File: src/rtl/vga_timing_gen.sv
// vga_timing_gen
// Raster timing for the VGA display path. DrawX/DrawY come straight from the
// pixel/line counters. Every other output is registered from the counters'
// next values, so all outputs describe the same pixel on every cycle with
// no decode logic between the flops and the ports.
module vga_timing_gen #(
    parameter int H_VISIBLE = 640,
    parameter int H_FRONT   = 16,
    parameter int H_SYNC    = 96,
    parameter int H_BACK    = 48,
    parameter int V_VISIBLE = 480,
    parameter int V_FRONT   = 10,
    parameter int V_SYNC    = 2,
    parameter int V_BACK    = 33
) (
    input  logic        vga_clk,
    input  logic        reset_n,
    output logic [9:0]  DrawX,
    output logic [9:0]  DrawY,
    output logic        blank,
    output logic        hs,
    output logic        vs,
    output logic        vblank,
    output logic        frame_tick,
    output logic [15:0] frame_count
);

    localparam int H_TOTAL = H_VISIBLE + H_FRONT + H_SYNC + H_BACK;
    localparam int V_TOTAL = V_VISIBLE + V_FRONT + V_SYNC + V_BACK;

    // The counters are 10 bits wide; larger rasters cannot be represented.
    generate
        if (H_TOTAL > 1024 || V_TOTAL > 1024) begin : g_size_check
            $error("vga_timing_gen: H_TOTAL and V_TOTAL must both be <= 1024");
        end
    endgenerate

    localparam logic [9:0] H_LAST = 10'(H_TOTAL - 1);
    localparam logic [9:0] V_LAST = 10'(V_TOTAL - 1);

    // Decode thresholds are 11 bits: a sync end can land exactly on 1024.
    localparam logic [10:0] H_VIS_END = 11'(H_VISIBLE);
    localparam logic [10:0] HS_START  = 11'(H_VISIBLE + H_FRONT);
    localparam logic [10:0] HS_END    = 11'(H_VISIBLE + H_FRONT + H_SYNC);
    localparam logic [10:0] V_VIS_END = 11'(V_VISIBLE);
    localparam logic [10:0] VS_START  = 11'(V_VISIBLE + V_FRONT);
    localparam logic [10:0] VS_END    = 11'(V_VISIBLE + V_FRONT + V_SYNC);

    logic [9:0]  hc;
    logic [9:0]  vc;
    logic [9:0]  hc_nxt;
    logic [9:0]  vc_nxt;
    logic        h_wrap;
    logic        v_wrap;
    logic [10:0] hx_nxt;
    logic [10:0] vy_nxt;
    logic        hs_nxt;
    logic        vs_nxt;
    logic        blank_nxt;
    logic        vblank_nxt;
    logic        tick_nxt;

    // Next raster position: pixel counter wraps each line, line counter
    // advances (and wraps) only on the pixel counter's wrap edge.
    always_comb begin
        h_wrap = (hc == H_LAST);
        v_wrap = (vc == V_LAST);
        hc_nxt = h_wrap ? 10'd0 : hc + 10'd1;
        vc_nxt = vc;
        if (h_wrap) begin
            vc_nxt = v_wrap ? 10'd0 : vc + 10'd1;
        end
    end

    // Output decodes evaluated on the position the counters move to next.
    always_comb begin
        hx_nxt     = {1'b0, hc_nxt};
        vy_nxt     = {1'b0, vc_nxt};
        hs_nxt     = !((hx_nxt >= HS_START) && (hx_nxt < HS_END));
        vs_nxt     = !((vy_nxt >= VS_START) && (vy_nxt < VS_END));
        blank_nxt  = (hx_nxt < H_VIS_END) && (vy_nxt < V_VIS_END);
        vblank_nxt = (vy_nxt >= V_VIS_END);
        tick_nxt   = (hc_nxt == 10'd0) && (vy_nxt == V_VIS_END);
    end

    // Pixel and line counters.
    always_ff @(posedge vga_clk or negedge reset_n) begin
        if (!reset_n) begin
            hc <= 10'd0;
            vc <= 10'd0;
        end else begin
            hc <= hc_nxt;
            vc <= vc_nxt;
        end
    end

    // Registered sync/blanking flags; reset values describe pixel (0,0).
    always_ff @(posedge vga_clk or negedge reset_n) begin
        if (!reset_n) begin
            hs         <= 1'b1;
            vs         <= 1'b1;
            blank      <= 1'b1;
            vblank     <= 1'b0;
            frame_tick <= 1'b0;
        end else begin
            hs         <= hs_nxt;
            vs         <= vs_nxt;
            blank      <= blank_nxt;
            vblank     <= vblank_nxt;
            frame_tick <= tick_nxt;
        end
    end

    // Frame counter steps on the same edge frame_tick rises; wraps at 16 bits.
    always_ff @(posedge vga_clk or negedge reset_n) begin
        if (!reset_n) begin
            frame_count <= 16'd0;
        end else if (tick_nxt) begin
            frame_count <= frame_count + 16'd1;
        end
    end

    assign DrawX = hc;
    assign DrawY = vc;

endmodule

File: config.mk
export PLATFORM = asap7
export DESIGN_NAME = vga_timing_gen
export DESIGN_NICKNAME = d
export VERILOG_FILES = /design/src/rtl/vga_timing_gen.sv
export SDC_FILE = /design/constraint.sdc
export NUM_CORES = 1
export LEC_CHECK = 0
export BUFFER_PORTS_ARGS = -buffer_cell BUFx2_ASAP7_75t_R
export CORE_MARGIN = 3
export CORE_UTILIZATION = 50
export CORNER = TC
export CTS_CLUSTER_SIZE = 20
export DETAILED_ROUTE_END_ITERATION = 8
export PLACE_DENSITY = 0.73
export SLEW_MARGIN = 20
export SYNTH_ARGS = -nofsm -noshare
export SYNTH_HDL_FRONTEND = slang
export SYNTH_SLANG_ARGS = --single-unit
File: constraint.sdc
# times in ps, capacitances in fF
create_clock -name vga_clk -period 435 [get_ports vga_clk]
set_input_delay 65.25 -clock vga_clk [delete_from_list [all_inputs] [get_ports vga_clk]]
set_output_delay 65.25 -clock vga_clk [all_outputs]
set_load 2 [all_outputs]
File: asap7_excerpts/config.mk
# Some lines of asap7/config.mk
# The design's config.mk overrides what is set with ?=.
export DONT_USE_CELLS          = *x1p*_ASAP7* *xp*_ASAP7*
export DONT_USE_CELLS          += SDF* ICG*
export IO_PLACER_H             ?= M4
export IO_PLACER_V             ?= M5
export MIN_ROUTING_LAYER       ?= M2
export MIN_CLK_ROUTING_LAYER   ?= M4
export MAX_ROUTING_LAYER       ?= M7
File: asap7_excerpts/tech.lef
# Some lines of asap7/lef/asap7_tech_1x_201209.lef
LAYER M1
  TYPE ROUTING ;
  DIRECTION VERTICAL ;
  PITCH 0.036 ;
  WIDTH 0.018 ;
END M1
LAYER M2
  TYPE ROUTING ;
  DIRECTION HORIZONTAL ;
  WIDTH 0.018 ;
  PITCH 0.045 0.036 ;
END M2
LAYER M3
  TYPE ROUTING ;
  DIRECTION VERTICAL ;
  PITCH 0.036 ;
  WIDTH 0.018 ;
END M3
LAYER M4
  TYPE ROUTING ;
  DIRECTION HORIZONTAL ;
  PITCH 0.048 ;
  WIDTH 0.024 ;
END M4
LAYER M5
  TYPE ROUTING ;
  DIRECTION VERTICAL ;
  PITCH 0.048 ;
  WIDTH 0.024 ;
END M5
LAYER M6
  TYPE ROUTING ;
  DIRECTION HORIZONTAL ;
  PITCH 0.064 ;
  WIDTH 0.032 ;
END M6
LAYER M7
  TYPE ROUTING ;
  DIRECTION VERTICAL ;
  PITCH 0.064 ;
  WIDTH 0.032 ;
  TYPE ROUTING ;
  DIRECTION VERTICAL ;
END M7
# Some lines of asap7/lef/asap7sc7p5t_28_R_1x_220121a.lef
SITE asap7sc7p5t
  CLASS CORE ;
  SIZE 0.054 BY 0.270 ;
END asap7sc7p5t
File: asap7_excerpts/setRC.tcl
# Some lines of asap7/setRC.tcl
# kohm/um and fF/um, for estimates until the routed wires are extracted.
set_layer_rc -layer M2 -resistance 4.62311E-02 -capacitance 1.84542E-01
set_layer_rc -layer M3 -resistance 3.63251E-02 -capacitance 1.53955E-01
set_layer_rc -layer M4 -resistance 2.03083E-02 -capacitance 1.89434E-01
set_layer_rc -layer M5 -resistance 1.93005E-02 -capacitance 1.71593E-01
set_layer_rc -layer M6 -resistance 1.18619E-02 -capacitance 1.76146E-01
set_layer_rc -layer M7 -resistance 1.25311E-02 -capacitance 1.47030E-01
set_wire_rc -signal -resistance 3.23151E-02 -capacitance 1.73323E-01
set_wire_rc -clock -resistance 5.13971E-02 -capacitance 1.44549E-01
File: asap7_excerpts/cells.lib
/* Excerpt of the cell library that the flow read, with its values unchanged. Cells: for some kinds
   of gate, the type with the most total area after synthesis of the first run. Some cells of the
   worst setup path after synthesis of the first run are included. Delay tables are given for some
   arcs of that path. Where several tables fit an arc's edges, the slowest sets its delay; tables
   that set no delay on this path are left out. Units and nominal conditions, the same in each file,
   are given once. Other cells, attributes and tables are omitted. */
/* asap7/lib/NLDM/asap7sc7p5t_INVBUF_RVT_TT_nldm_220122.lib.gz */
library (asap7sc7p5t_INVBUF_RVT_TT_nldm_211120) {
  delay_model : table_lookup;
  capacitive_load_unit (1,ff);
  leakage_power_unit : "1pW";
  time_unit : "1ps";
  voltage_unit : "1V";
  input_threshold_pct_fall : 50;
  input_threshold_pct_rise : 50;
  nom_temperature : 25;
  nom_voltage : 0.7;
  output_threshold_pct_fall : 50;
  output_threshold_pct_rise : 50;
  slew_lower_threshold_pct_fall : 10;
  slew_lower_threshold_pct_rise : 10;
  slew_upper_threshold_pct_fall : 90;
  slew_upper_threshold_pct_rise : 90;
  operating_conditions (PVT_0P7V_25C) {
    process : 1;
    temperature : 25;
    voltage : 0.7;
  }
  lu_table_template (delay_template_7x7_x1) {
    variable_1 : input_net_transition;
    variable_2 : total_output_net_capacitance;
  }
  cell (BUFx12f_ASAP7_75t_R) {
    area : 0.26244;
    pin (Y) {
      direction : output;
      function : "A";
      timing () {
        related_pin : "A";
        timing_sense : positive_unate;
        timing_type : combinational;
        cell_rise (delay_template_7x7_x1) {
          index_1 ("5, 10, 20, 40, 80, 160, 320");
          index_2 ("5.76, 11.52, 23.04, 46.08, 92.16, 184.32, 368.64");
          values ( \
            "15.1862, 17.7752, 22.2719, 30.6077, 46.8387, 79.0733, 143.455", \
            "16.961, 19.547, 24.0485, 32.4115, 48.6556, 80.9249, 145.258", \
            "20.194, 22.7676, 27.2723, 35.6106, 51.8465, 84.1, 148.491", \
            "25.062, 27.7024, 32.2982, 40.6709, 56.8764, 89.1262, 153.534", \
            "31.7529, 34.5034, 39.1339, 47.5545, 63.868, 96.2138, 160.479", \
            "40.5799, 43.5814, 48.4611, 56.9025, 73.1442, 105.411, 169.9", \
            "51.7309, 55.1891, 60.4784, 69.1332, 85.4139, 117.54, 181.874" \
          );
        }
      }
    }
    pin (A) {
      direction : input;
      capacitance : 2.34288;
    }
  }
  cell (INVx1_ASAP7_75t_R) {
    area : 0.04374;
    leakage_power () {
      value : 51.1588;
    }
    pin (Y) {
      direction : output;
      function : "!A";
    }
    pin (A) {
      direction : input;
      capacitance : 0.619928;
    }
  }
}
/* asap7/lib/NLDM/asap7sc7p5t_OA_RVT_TT_nldm_211120.lib.gz */
library (asap7sc7p5t_OA_RVT_TT_nldm_211120) {
  lu_table_template (delay_template_7x7_x1) {
    variable_1 : input_net_transition;
    variable_2 : total_output_net_capacitance;
  }
  cell (OAI21x1_ASAP7_75t_R) {
    area : 0.11664;
    pin (Y) {
      direction : output;
      function : "(!A1 * !A2) + (!B)";
      timing () {
        related_pin : "A1";
        timing_sense : negative_unate;
        timing_type : combinational;
        cell_rise (delay_template_7x7_x1) {
          index_1 ("5, 10, 20, 40, 80, 160, 320");
          index_2 ("0.72, 1.44, 2.88, 5.76, 11.52, 23.04, 46.08");
          values ( \
            "10.3316, 13.1814, 18.8372, 30.0249, 52.3277, 96.8692, 185.869", \
            "11.8486, 14.727, 20.4185, 31.5702, 53.9106, 98.4307, 187.404", \
            "14.9952, 18.023, 23.7343, 34.8714, 57.1136, 101.681, 190.586", \
            "19.4931, 23.4895, 30.292, 41.7025, 63.7443, 108.134, 197.146", \
            "25.6414, 30.8957, 39.9554, 54.438, 77.4349, 121.961, 210.727", \
            "34.0132, 41.0289, 53.0984, 72.1754, 102.44, 149.52, 238.686", \
            "46.4748, 55.475, 71.1027, 96.6761, 136.315, 198.535, 293.891" \
          );
        }
      }
    }
    pin (A1) {
      direction : input;
      capacitance : 1.1124;
    }
    pin (A2) {
      direction : input;
      capacitance : 0.952497;
    }
    pin (B) {
      direction : input;
      capacitance : 1.25069;
    }
  }
}
/* asap7/lib/NLDM/asap7sc7p5t_SEQ_RVT_TT_nldm_220123.lib */
library (asap7sc7p5t_SEQ_RVT_TT_nldm_220123) {
  cell (DFFASRHQNx1_ASAP7_75t_R) {
    area : 0.37908;
    leakage_power () {
      value : 288.555;
    }
    pin (QN) {
      direction : output;
      function : "IQN";
    }
    pin (CLK) {
      direction : input;
      capacitance : 0.462899;
    }
    pin (D) {
      direction : input;
      capacitance : 0.561679;
    }
    pin (RESETN) {
      direction : input;
      capacitance : 0.73979;
    }
    pin (SETN) {
      direction : input;
      capacitance : 1.07945;
    }
    ff (IQN,IQNN) {
      clear : "!SETN";
      clocked_on : "CLK";
      next_state : "!D";
      preset : "!RESETN";
    }
  }
}
/* asap7/lib/NLDM/asap7sc7p5t_SIMPLE_RVT_TT_nldm_211120.lib.gz */
library (asap7sc7p5t_SIMPLE_RVT_TT_nldm_211120) {
  lu_table_template (delay_template_7x7_x1) {
    variable_1 : input_net_transition;
    variable_2 : total_output_net_capacitance;
  }
  cell (XNOR2x1_ASAP7_75t_R) {
    area : 0.17496;
    pin (Y) {
      direction : output;
      function : "(A * B) + (!A * !B)";
      timing () {
        related_pin : "B";
        timing_sense : positive_unate;
        timing_type : combinational;
        when : "A";
        cell_rise (delay_template_7x7_x1) {
          index_1 ("5, 10, 20, 40, 80, 160, 320");
          index_2 ("0.72, 1.44, 2.88, 5.76, 11.52, 23.04, 46.08");
          values ( \
            "19.3658, 21.4455, 24.9626, 31.2122, 42.8839, 65.7244, 111.225", \
            "20.511, 22.589, 26.14, 32.3842, 44.0577, 66.9062, 112.406", \
            "22.8288, 24.8575, 28.4191, 34.6626, 46.3444, 69.1634, 114.738", \
            "26.5616, 28.6793, 32.3506, 38.7145, 50.4464, 73.3085, 118.831", \
            "32.2689, 34.4642, 38.1911, 44.6538, 56.5189, 79.5159, 125.016", \
            "40.1021, 42.4455, 46.3233, 52.9193, 64.8515, 87.8972, 133.835", \
            "50.396, 53.0835, 57.3346, 64.2145, 76.3749, 99.424, 145.03" \
          );
        }
      }
    }
    pin (A) {
      direction : input;
      capacitance : 1.51956;
    }
    pin (B) {
      direction : input;
      capacitance : 1.51635;
    }
  }
  cell (XNOR2x2_ASAP7_75t_R) {
    area : 0.16038;
    leakage_power () {
      value : 236.537;
    }
    pin (Y) {
      direction : output;
      function : "(A * B) + (!A * !B)";
    }
    pin (A) {
      direction : input;
      capacitance : 0.972655;
    }
    pin (B) {
      direction : input;
      capacitance : 0.940348;
    }
  }
}
## Cells and area after synthesis of the first run, for the excerpt's cell types

Cells by type:

| cell | number | area (µm²) |
|---|---|---|
| DFFASRHQNx1 | 41 | 15.542 |
| INVx1 | 53 | 2.318 |
| XNOR2x2 | 11 | 1.764 |
| XNOR2x1 | 9 | 1.575 |
| OAI21x1 | 3 | 0.350 |
| BUFx12f | 1 | 0.262 |
| types not in the excerpt (25) | 108 | 10.950 |
| total | 226 | 32.761 |

## Cell delays on the worst setup path before layout of the first run

No wires, ideal clock.

- Path kind: reg-to-reg
- Launch clock arrival: 0.0 ps

Arc by arc:

| cell | pins | edge in and out | slew at the input (ps) | output load (fF) | arc delay (ps) | arrival at the output (ps) |
|---|---|---|---|---|---|---|
| DFFASRHQNx1 | CLK -> QN | rise -> fall | 0.0 | 3.77 | 69.6 | 69.6 |
| OR5x1 | E -> Y | fall -> fall | 43.8 | 2.08 | 59.9 | 129.5 |
| OR5x1 | D -> Y | fall -> fall | 26.1 | 1.20 | 52.0 | 181.5 |
| BUFx6f | A -> Y | fall -> fall | 19.9 | 7.87 | 24.8 | 206.3 |
| OAI21x1 | A1 -> Y | fall -> rise | 13.7 | 1.03 | 14.3 | 220.6 |
| AND5x1 | E -> Y | rise -> rise | 18.3 | 1.09 | 43.9 | 264.5 |
| AND4x1 | D -> Y | rise -> rise | 20.1 | 1.20 | 34.8 | 299.3 |
| BUFx6f | A -> Y | rise -> rise | 18.8 | 6.67 | 22.4 | 321.7 |
| BUFx12f | A -> Y | rise -> rise | 14.2 | 8.53 | 19.6 | 341.3 |
| AND3x2 | A -> Y | rise -> rise | 11.7 | 1.51 | 28.9 | 370.2 |
| XNOR2x1 | B -> Y | rise -> rise | 14.8 | 0.56 | 21.2 | 391.4 |

- Data arrival time: 391.4 ps
- Required time: 406.4 ps
- Slack: 15.0 ps

==> reports/qor.yml, run 1 <==
status:
  run_status: "finished clean"
yosys:
  synth_area_um2: 32.76
  synth.area.top_cells: "DFFASRHQNx1_ASAP7_75t_R 47%, INVx1_ASAP7_75t_R 7.1%, XNOR2x2_ASAP7_75t_R 5.4%, XNOR2x1_ASAP7_75t_R 4.8%, NOR2x1_ASAP7_75t_R 3.2%"
  synth.largest_area_cell: "DFFASRHQNx1_ASAP7_75t_R"
  synth_seq_area_share_pct: 47.44
  yosysWarnings: 1
  ys_seq_elements: 41
  post_synth.cell_area_avg_um2: 0.1450
  synthesis.instances: 226
  post_synth_num_cell_types: 31
  area_share_of_the_largest_cell_type_after_synthesis_pct: 47.44
sta:
  slew_headroom_pct: 42.26
  timing.final.max_slew_violations: 0
  maximum_clock_frequency_mhz: 2372
  layout_worst_path_cycle_share_pct: 96.92
  worst_slew_pin_slew_ps: 184.8
  grt_setup_unrepaired: "no"
  final.min_clock_period_ps: 421.6
  finClkSkew_ps: 6.100
  setup_viol: 0
  final_hold_viol_count: 0
  setup_total_negative_slack_ps: 0
setup_path:
  crit_path_max_cell_delay_ps: 70
  cpLargestDelayFamily: "simple AND/OR/NAND/NOR gates"
  cp_cell_sequence: "OR5x1 -> OR5x1 -> BUFx3 -> NAND2x1 -> AO21x1 -> AND4x1 -> BUFx6f -> AND5x1 -> XNOR2x1"
  cpMostUsedCell: "OR5x1_ASAP7_75t_R"
  setup.worst_path.class: "flip-flop to flip-flop"
  critical_path_arrival_ps: 458
  worst_path_max_delay_cell: "DFFASRHQNx1_ASAP7_75t_R"
  timing.critical_path.required_ps: 471
  worstPathMaxFanout: 16
  crit_path_end_kind: "flip-flop"
  critPathBufInv: 2
  critical_path.startpoint_type: "flip-flop"
worst_hold_path:
  timing.hold.worst.class: "input port to async pin"
die:
  design.core.area_um2: 63.00
  start_util_pct: 52.00
  fp-row-count: 29
  die_y_um: 14.09
  floorplan.die_area_um2: 198.6
  die-width_um: 14.09
  design.portCount: 43
clock_network:
  cts-root-buf: "BUFx2_ASAP7_75t_R"
  cts_num_sinks: 41
  cts_max_path_buffers: 2
  clk-insertion-delay-late_ps: 55
  numCtsBuffers: 5
  clkTransAtPathRegs_ps: 37
  cts_tree: "built"
  postCtsHoldBufs: 0
  ctsHtreeMaxLevel: 2
  ctsResizeCount: 0
  cts_post_setup_buffers_inserted: 0
grt:
  global_route_wire_length_before_repair_mm: 1.003
  grtUsagem2_pct: 7.786
  grt_max_degree: 42
  first_global_vias: 2076
  global_route.peak_usage_layer: "M3"
  gr-total-overflow: 0
  grt_use_m3_pct: 7.791
  grt_use_m4_pct: 2.224
  grt.total_usage_pct: 3.926
pwr:
  power.static_leakage_nw: 33.59
  ir_drop_worst_vdd_v: 0.001033
  power-per-cell-area_nw_per_um2: 3175
route:
  post_drt_wl_per_cell_um: 1.690
  postRouteAntennaNets: 0
  post_drt_via_cell_ratio: 5.828
  detailedRoute.firstPassIterationCount: 4
  drtIter0Drc: 63
  post-route-drc-count: 0
  route.vias.total: 2203
  final_wl_um: 639
layout:
  area_growth_syn_to_layout_pct: 22.43
  layout.cells.non_filler: 378
  final_core_density_pct: 63.67
  final_layout_size_suffix_gt1_share_pct: 31.56
  num_antenna_cells: 0
  fin_nets: 321
placed_design:
  dp.cells: 370
  io_buffers: 42
  gp_congestion: 0.5278
  hpwl_um: 518.5
flow_run:
  max-cap-violations: 0
## metrics by stage
stage / power, W / worst slack (ps) / hold slack [ps] / cell area (µm²)
5_1_grt: 0.0001316 / 1.187 / 37.82 / 40.11
6_report: 0.0001274 / 13.39 / 37.38 / 40.11
3_3_place_gp: 0.00007173 / 21.23 / 58.79 / 39.42
2_1_floorplan: 0.00006950 / 15.01 / 38.58 / 34.51
4_1_cts: 0.0001282 / 15.37 / 41.53 / 40.11
3_5_place_dp: 0.00007179 / 15.67 / 58.85 / 39.42
## cell usage after synthesis, drive strengths merged
cell type	count
OR2	5
TIEHI	1
AND4	10
OAI21	3
BUF	7
NAND2	6
AND2	8
INV	54
NOR3	2
DFFASRHQN	41
OA21	2
AND3	8
OR3	10
AOI21	3
OA22	2
AO32	1
OR5	5
OA211	5
XOR2	1
XNOR2	20
NOR2	12
OR4	8
AO21	5
AND5	5
NAND3	2
## cells by family after synthesis
| family | Yosys count | synth area share [%] |
|---|---|---|
| AOI/OAI and AO/OA | 21 | 7.121 |
| xor gates and xnor gates | 21 | 10.68 |
| buffers and inverters | 61 | 10.06 |
| DFF | 41 | 47.44 |
| other | 1 | 0.1335 |
| and+or+nand+nor | 81 | 24.57 |
## cells in the final DEF, fill, tap and decap left out, types with 4 or more instances in the layout
| cell | n |
|---|---|
| OR2x2_ASAP7_75t_R | 5 |
| OA211x2_ASAP7_75t_R | 5 |
| TIEHIx1_ASAP7_75t_R | 41 |
| AND2x2_ASAP7_75t_R | 8 |
| AND5x1_ASAP7_75t_R | 5 |
| OR5x1_ASAP7_75t_R | 5 |
| BUFx2_ASAP7_75t_R | 48 |
| AND3x1_ASAP7_75t_R | 4 |
| OR3x1_ASAP7_75t_R | 10 |
| NAND2x1_ASAP7_75t_R | 5 |
| INVx1_ASAP7_75t_R | 53 |
| XNOR2x1_ASAP7_75t_R | 9 |
| AND3x2_ASAP7_75t_R | 4 |
| NOR2x1_ASAP7_75t_R | 12 |
| XNOR2x2_ASAP7_75t_R | 11 |
| AO21x1_ASAP7_75t_R | 5 |
| DFFASRHQNx1_ASAP7_75t_R | 41 |
| OR4x1_ASAP7_75t_R | 8 |
| AND4x1_ASAP7_75t_R | 10 |
| BUFx3_ASAP7_75t_R | 9 |
## flip-flops by register name, summed over array words and instances, names as in the netlist
| name | count |
|---|---|
| frame_count | 16 |
| DrawX | 10 |
| DrawY | 10 |
| blank | 1 |
| frame_tick | 1 |
| hs | 1 |
| vblank | 1 |
| vs | 1 |
## layer usage
metal  share of wire, %  wire (µm)
M2                   36        231
M3                   48        308
M4                   12         74
M5                  3.8         24
M6                    0          0
M7                    0          0
## area by class of cell
type,count,area (µm²)
clock buffer,7,0.6124
clock inverter,1,0.07290
fill,356,22.89
inverter,54,2.377
multi-input combinational,123,13.88
sequential,41,15.54
tap,58,1.691
tie,41,1.793
timing repair buffer,53,4.141
## final timing paths
kind,from,endpoint,slack [ps],cells after the start
max in group asynchronous,reset_n,hs$_DFF_PN1_,310,1
hold / removal,reset_n,frame_count[15]$_DFFE_PN0P_,37,1
min in group vga_clk,frame_count[14]$_DFFE_PN0P_,frame_count[14]$_DFFE_PN0P_,56,1
hold reg to reg,frame_count[14]$_DFFE_PN0P_,frame_count[14]$_DFFE_PN0P_,56,1
setup / recovery,DrawX[3]$_DFF_PN0_,frame_count[11]$_DFFE_PN0P_,13,9
setup reg to reg,DrawX[3]$_DFF_PN0_,frame_count[11]$_DFFE_PN0P_,13,9
## power by group
part | total [W] | switching [W] | internal (W) | leakage [nW]
combinational | 0.00000482 | 0.00000466 | 0.000000129 | 26.7
sequential | 0.0000646 | 0 | 0.0000646 | 6.17
clock | 0.0000580 | 0.0000354 | 0.0000226 | 0.725
(Power assumes the default switching activity.)
==> inputs of run 2 (changes only) <==
CORE_UTILIZATION = 25   (was 50)
PLACE_DENSITY = not set   (was 0.73)
==> reports/qor.yml, run 2 (synthesis gave the netlist of run 1 again) <==
pwr:
  ir_drop_worst_vdd_v: 0.0009806
  power-per-cell-area_nw_per_um2: 3299
  power.static_leakage_nw: 33.77
route:
  final_wl_um: 711
  detailedRoute.firstPassIterationCount: 4
  post-route-drc-count: 0
  post_drt_via_cell_ratio: 5.562
  route.vias.total: 2236
  post_drt_wl_per_cell_um: 1.769
  drtIter0Drc: 101
  postRouteAntennaNets: 0
layout:
  footprint_of_the_multi_input_gates_um2: 13.88
  num-fill-cells: 629
  fin_nets: 321
  largest-register: "frame_count"
  area_growth_syn_to_layout_pct: 24.83
  layout_commonest_cell: "INVx1_ASAP7_75t_R"
  final_design_area_no_fill_um2: 40.90
  layout.cells.non_filler: 402
  layout.cells.most_common_list: "53 x INVx1_ASAP7_75t_R, 42 x BUFx2_ASAP7_75t_R, 41 x DFFASRHQNx1_ASAP7_75t_R, 41 x TIEHIx1_ASAP7_75t_R, 12 x NOR2x1_ASAP7_75t_R"
  final_layout_size_suffix_gt1_share_pct: 31.56
  num_antenna_cells: 0
  final_core_density_pct: 32.42
  flip_flop_count_of_the_largest_register_all_copies_and_words_added: 16
  register_cell_area_after_layout_um2: 15.54
placed_design:
  dp.cells: 394
  io_buffers: 42
  placement.cell_area_um2: 40.12
  hpwl_um: 575.8
  gp_congestion: 0.5047
  dp_slack_ps: 14.24
status:
  run_status: "finished clean"
clock_network:
  clkTransAtPathRegs_ps: 28
  clk-insertion-delay-late_ps: 58
  cts_max_path_buffers: 2
  cts-root-buf: "BUFx4_ASAP7_75t_R"
  ctsResizeCount: 0
  cts_post_setup_buffers_inserted: 0
  cts_tree: "built"
  cts_num_sinks: 41
  ctsHtreeMaxLevel: 2
  numCtsBuffers: 5
  postCtsHoldBufs: 0
die:
  floorplan.die_area_um2: 304.4
  fp-row-count: 41
  die_y_um: 17.45
  die-width_um: 17.45
  design.core.area_um2: 126.1
  start_util_pct: 25.97
  design.portCount: 43
sta:
  grt_setup_unrepaired: "no"
  setup_viol: 0
  finalWorstSetupSlack_ps: 17.44
  setup_total_negative_slack_ps: 0
  maximum_clock_frequency_mhz: 2395
  final_hold_viol_count: 0
  worst_slew_pin_slew_ps: 185.8
  final.min_clock_period_ps: 417.6
  slew_headroom_pct: 41.95
  layout_worst_path_cycle_share_pct: 95.99
  finClkSkew_ps: 4.249
  timing.final.max_slew_violations: 0
grt:
  grt_max_degree: 42
  first_global_vias: 2089
  grt.total_usage_pct: 2.901
  gr-total-overflow: 0
  global_route_wire_length_before_repair_mm: 1.128
worst_hold_path:
  timing.hold.worst.class: "input port to async pin"
setup_path:
  reg2reg_from: "DrawX[3]$_DFF_PN0_"
  crit_path_end_kind: "flip-flop"
  endpoint: "frame_count[3]$_DFFE_PN0P_"
  critical_path_arrival_ps: 457
  critical_path.startpoint_type: "flip-flop"
  crit_path_max_cell_delay_ps: 68
  worst_path_max_delay_cell: "DFFASRHQNx1_ASAP7_75t_R"
  number_of_cells_traversed_by_the_worst_register_to_register_path: 9
  cpMostUsedCell: "OR5x1_ASAP7_75t_R"
  ff2ff_setup_slack_ps: 17
  timing.critical_path.required_ps: 474
  crit-reg2reg-capture: "frame_count[3]$_DFFE_PN0P_"
  worstPathMaxFanout: 16
  worst_setup_path_startpoint: "DrawX[3]$_DFF_PN0_"
  setup.worst_path.class: "flip-flop to flip-flop"
  cp_cell_sequence: "OR5x1 -> OR5x1 -> BUFx3 -> NAND2x1 -> AO21x1 -> AND4x1 -> BUFx6f -> AND5x1 -> XNOR2x1"
flow_run:
  max-cap-violations: 0
[run 2: cell types whose count changed in the layout (fill, tap and decap cells not counted), sizes merged]
cell / before / now
BUF: 60 / 58
INV: 55 / 57
[run 2: layout make-up]
| type | count | area share (%) |
|---|---|---|
| inverter | 54 | 5.811 |
| sequential | 41 | 38.00 |
| tap | 82 | 5.847 |
| clock inverter | 3 | 0.6417 |
| tie | 41 | 4.385 |
| timing repair buffer | 53 | 10.12 |
| multi-input combinational | 123 | 33.94 |
| clock buffer | 5 | 1.248 |
[run 2: worst max-delay path, delay by kind of cell, from the launching register on]
family                 cells  cell delay [ps]
AND/OR/NAND/NOR            5              220
flip-flops                 1               68
buffers and inverters      2               61
AO/OA/AOI/OAI              1               25
XOR/XNOR                   1               23
[run 2: worst min-delay path by stage]
stage	startpoint	slack, ps	cells after the start	endpoint
global placement	frame_count[14]$_DFFE_PN0P_	59	1	frame_count[14]$_DFFE_PN0P_
CTS	reset_n	39	1	frame_count[10]$_DFFE_PN0P_
global route	reset_n	39	1	frame_count[10]$_DFFE_PN0P_
detailed placement	frame_count[14]$_DFFE_PN0P_	59	1	frame_count[14]$_DFFE_PN0P_
floorplan	reset_n	39	0	blank$_DFF_PN1_
finish	reset_n	35	1	frame_count[10]$_DFFE_PN0P_
[run 2: report_power, final]
part           switching (W)  internal (W)   total [W]
Combinational     0.00000470   0.000000129  0.00000485
Clock              0.0000409     0.0000244   0.0000653
Sequential                 0     0.0000648   0.0000648
Total              0.0000456     0.0000893    0.000135
[run 2: routing by layer]
layer	wire, µm	GRT usage [%]	vias to the layer above
M1	-	-	863
M2	280	6.293	1240
M3	325	5.326	113
M4	96	2.154	20
M5	9	0.4367	0
M6	0	0	0
M7	0	0	-
[run 2: stage by stage]
stage / hold slack, ps / total power, W
2_1_floorplan: 38.58 / 0.00006950
3_3_place_gp: 59.04 / 0.00007178
3_5_place_dp: 59.28 / 0.00007184
4_1_cts: 39.14 / 0.0001367
5_1_grt: 38.96 / 0.0001401
6_report: 35.05 / 0.0001349
==> inputs of run 3 (changes only) <==
PLACE_DENSITY = 0.43   (was not set)
SLEW_MARGIN = not set   (was 20)
==> reports/qor.yml, run 3 (synthesis gave the netlist of run 1 again) <==
layout:
  flip_flop_count_of_the_largest_register_all_copies_and_words_added: 16
  largest-register: "frame_count"
  fin_nets: 325
  layout.cells.most_common_list: "53 x INVx1_ASAP7_75t_R, 42 x BUFx2_ASAP7_75t_R, 41 x DFFASRHQNx1_ASAP7_75t_R, 41 x TIEHIx1_ASAP7_75t_R, 13 x BUFx3_ASAP7_75t_R"
  layout_commonest_cell: "INVx1_ASAP7_75t_R"
  num_antenna_cells: 0
  final_layout_size_suffix_gt1_share_pct: 32.41
  num-fill-cells: 648
  final_core_density_pct: 32.76
  area_growth_syn_to_layout_pct: 26.12
  register_cell_area_after_layout_um2: 15.54
  footprint_of_the_multi_input_gates_um2: 13.88
grt:
  first_global_vias: 2119
  grtUsagem2_pct: 6.370
  gr-total-overflow: 0
  grt_use_m4_pct: 1.844
  grt_max_degree: 42
  grt_use_m3_pct: 5.366
  global_route.peak_usage_layer: "M2"
  grt.total_usage_pct: 2.939
  global_route_wire_length_before_repair_mm: 1.129
route:
  post_drt_via_cell_ratio: 5.505
  postRouteAntennaNets: 0
  post-route-drc-count: 0
  route.vias.total: 2235
  detailedRoute.firstPassIterationCount: 3
  drtIter0Drc: 46
  post_drt_wl_per_cell_um: 1.803
  final_wl_um: 732
die:
  design.core.area_um2: 126.1
  fp-row-count: 41
  floorplan.die_area_um2: 304.4
  die-width_um: 17.45
  die_y_um: 17.45
  start_util_pct: 25.97
  design.portCount: 43
sta:
  final.min_clock_period_ps: 419.5
  setup_viol: 0
  finClkSkew_ps: 3.477
  maximum_clock_frequency_mhz: 2384
  worst_slew_pin_slew_ps: 198.6
  slew_headroom_pct: 37.93
  layout_worst_path_cycle_share_pct: 96.44
  final_hold_viol_count: 0
  grt_setup_unrepaired: "no"
  setup_total_negative_slack_ps: 0
  timing.final.max_slew_violations: 0
clock_network:
  cts_tree: "built"
  cts_max_path_buffers: 2
  clk-insertion-delay-late_ps: 58
  ctsHtreeMaxLevel: 2
  numCtsBuffers: 5
  ctsResizeCount: 0
  postCtsHoldBufs: 0
  cts_num_sinks: 41
  clkTransAtPathRegs_ps: 26
  cts_post_setup_buffers_inserted: 0
  cts-root-buf: "BUFx4_ASAP7_75t_R"
setup_path:
  setup.worst_path.class: "flip-flop to flip-flop"
  crit-reg2reg-capture: "frame_count[6]$_DFFE_PN0P_"
  worst_setup_path_startpoint: "DrawX[3]$_DFF_PN0_"
  reg2reg_from: "DrawX[3]$_DFF_PN0_"
  crit_path_end_kind: "flip-flop"
  critical_path_arrival_ps: 462
  timing.critical_path.required_ps: 477
  number_of_cells_traversed_by_the_worst_register_to_register_path: 9
  worstPathMaxFanout: 18
  ff2ff_setup_slack_ps: 15
  critical_path.startpoint_type: "flip-flop"
pwr:
  ir_drop_worst_vdd_v: 0.001052
  power-per-cell-area_nw_per_um2: 3370
  power.static_leakage_nw: 34.70
status:
  run_status: "finished clean"
placed_design:
  gp_congestion: 0.4985
  hpwl_um: 584.5
  io_buffers: 42
worst_hold_path:
  timing.hold.worst.class: "input port to async pin"
flow_run:
  max-cap-violations: 0
run 3: cell types whose count changed in the layout (fill, tap and decap cells not counted):
cell	delta
BUFx3_ASAP7_75t_R	+4
BUFx8_ASAP7_75t_R	+1
INVx5_ASAP7_75t_R	-1
run 3: area by class of cell:
cell class	instances	share of cell area [%]
tie	41	4.340
timing repair buffer	57	10.87
tap	82	5.787
sequential	41	37.61
inverter	54	5.752
multi-input combinational	123	33.59
clock buffer	6	1.658
clock inverter	2	0.3881
run 3: worst max-delay path by stage:
stage / endpoint / slack (ps) / cells past startpoint
final: frame_count[6]$_DFFE_PN0P_ / 15 / 9
after global routing: frame_count[6]$_DFFE_PN0P_ / 3 / 9
after CTS: frame_count[15]$_DFFE_PN0P_ / 12 / 9
after detailed placement: frame_count[3]$_DFFE_PN0P_ / 13 / 9
after global placement: frame_count[11]$_DFFE_PN0P_ / 17 / 9
after floorplan: frame_count[5]$_DFFE_PN0P_ / 15 / 10
run 3: routing by layer:
metal,wire [µm],vias up
M3,326,97
M7,0,-
M1,-,872
M5,21,0
M2,308,1241
M4,76,25
M6,0,0
run 3: through the flow:
step                area, µm²  hold slack [ps]  total power [W]  instances  worst slack (ps)
floorplan               34.51            38.58       0.00006950        266             15.01
detailed placement      40.47            59.30       0.00007191        398             13.12
CTS                     41.32            40.88        0.0001425        406             12.18
finish                  41.32            33.65        0.0001393        406             15.49
global placement        40.47            58.76       0.00007188        398             16.80
global route            41.32            39.25        0.0001457        406             3.434
run 3: power breakdown:
group          leakage (nW)  switching [W]  internal, W   total [W]
clock network          1.01      0.0000390    0.0000306   0.0000696
registers              6.17              0    0.0000648   0.0000648
logic                  27.5     0.00000471  0.000000129  0.00000486
total                  34.7      0.0000437    0.0000955    0.000139
run 3: critical path, stage by stage, from the launching register on:
cell and delay (ps):
DFFASRHQNx1_ASAP7_75t_R 67, OR5x1_ASAP7_75t_R 56, OR5x1_ASAP7_75t_R 59, BUFx3_ASAP7_75t_R 32, OR4x1_ASAP7_75t_R 52, AND5x1_ASAP7_75t_R 35, AND4x1_ASAP7_75t_R 22, BUFx6f_ASAP7_75t_R 25
AND4x1_ASAP7_75t_R 23, XNOR2x2_ASAP7_75t_R 28
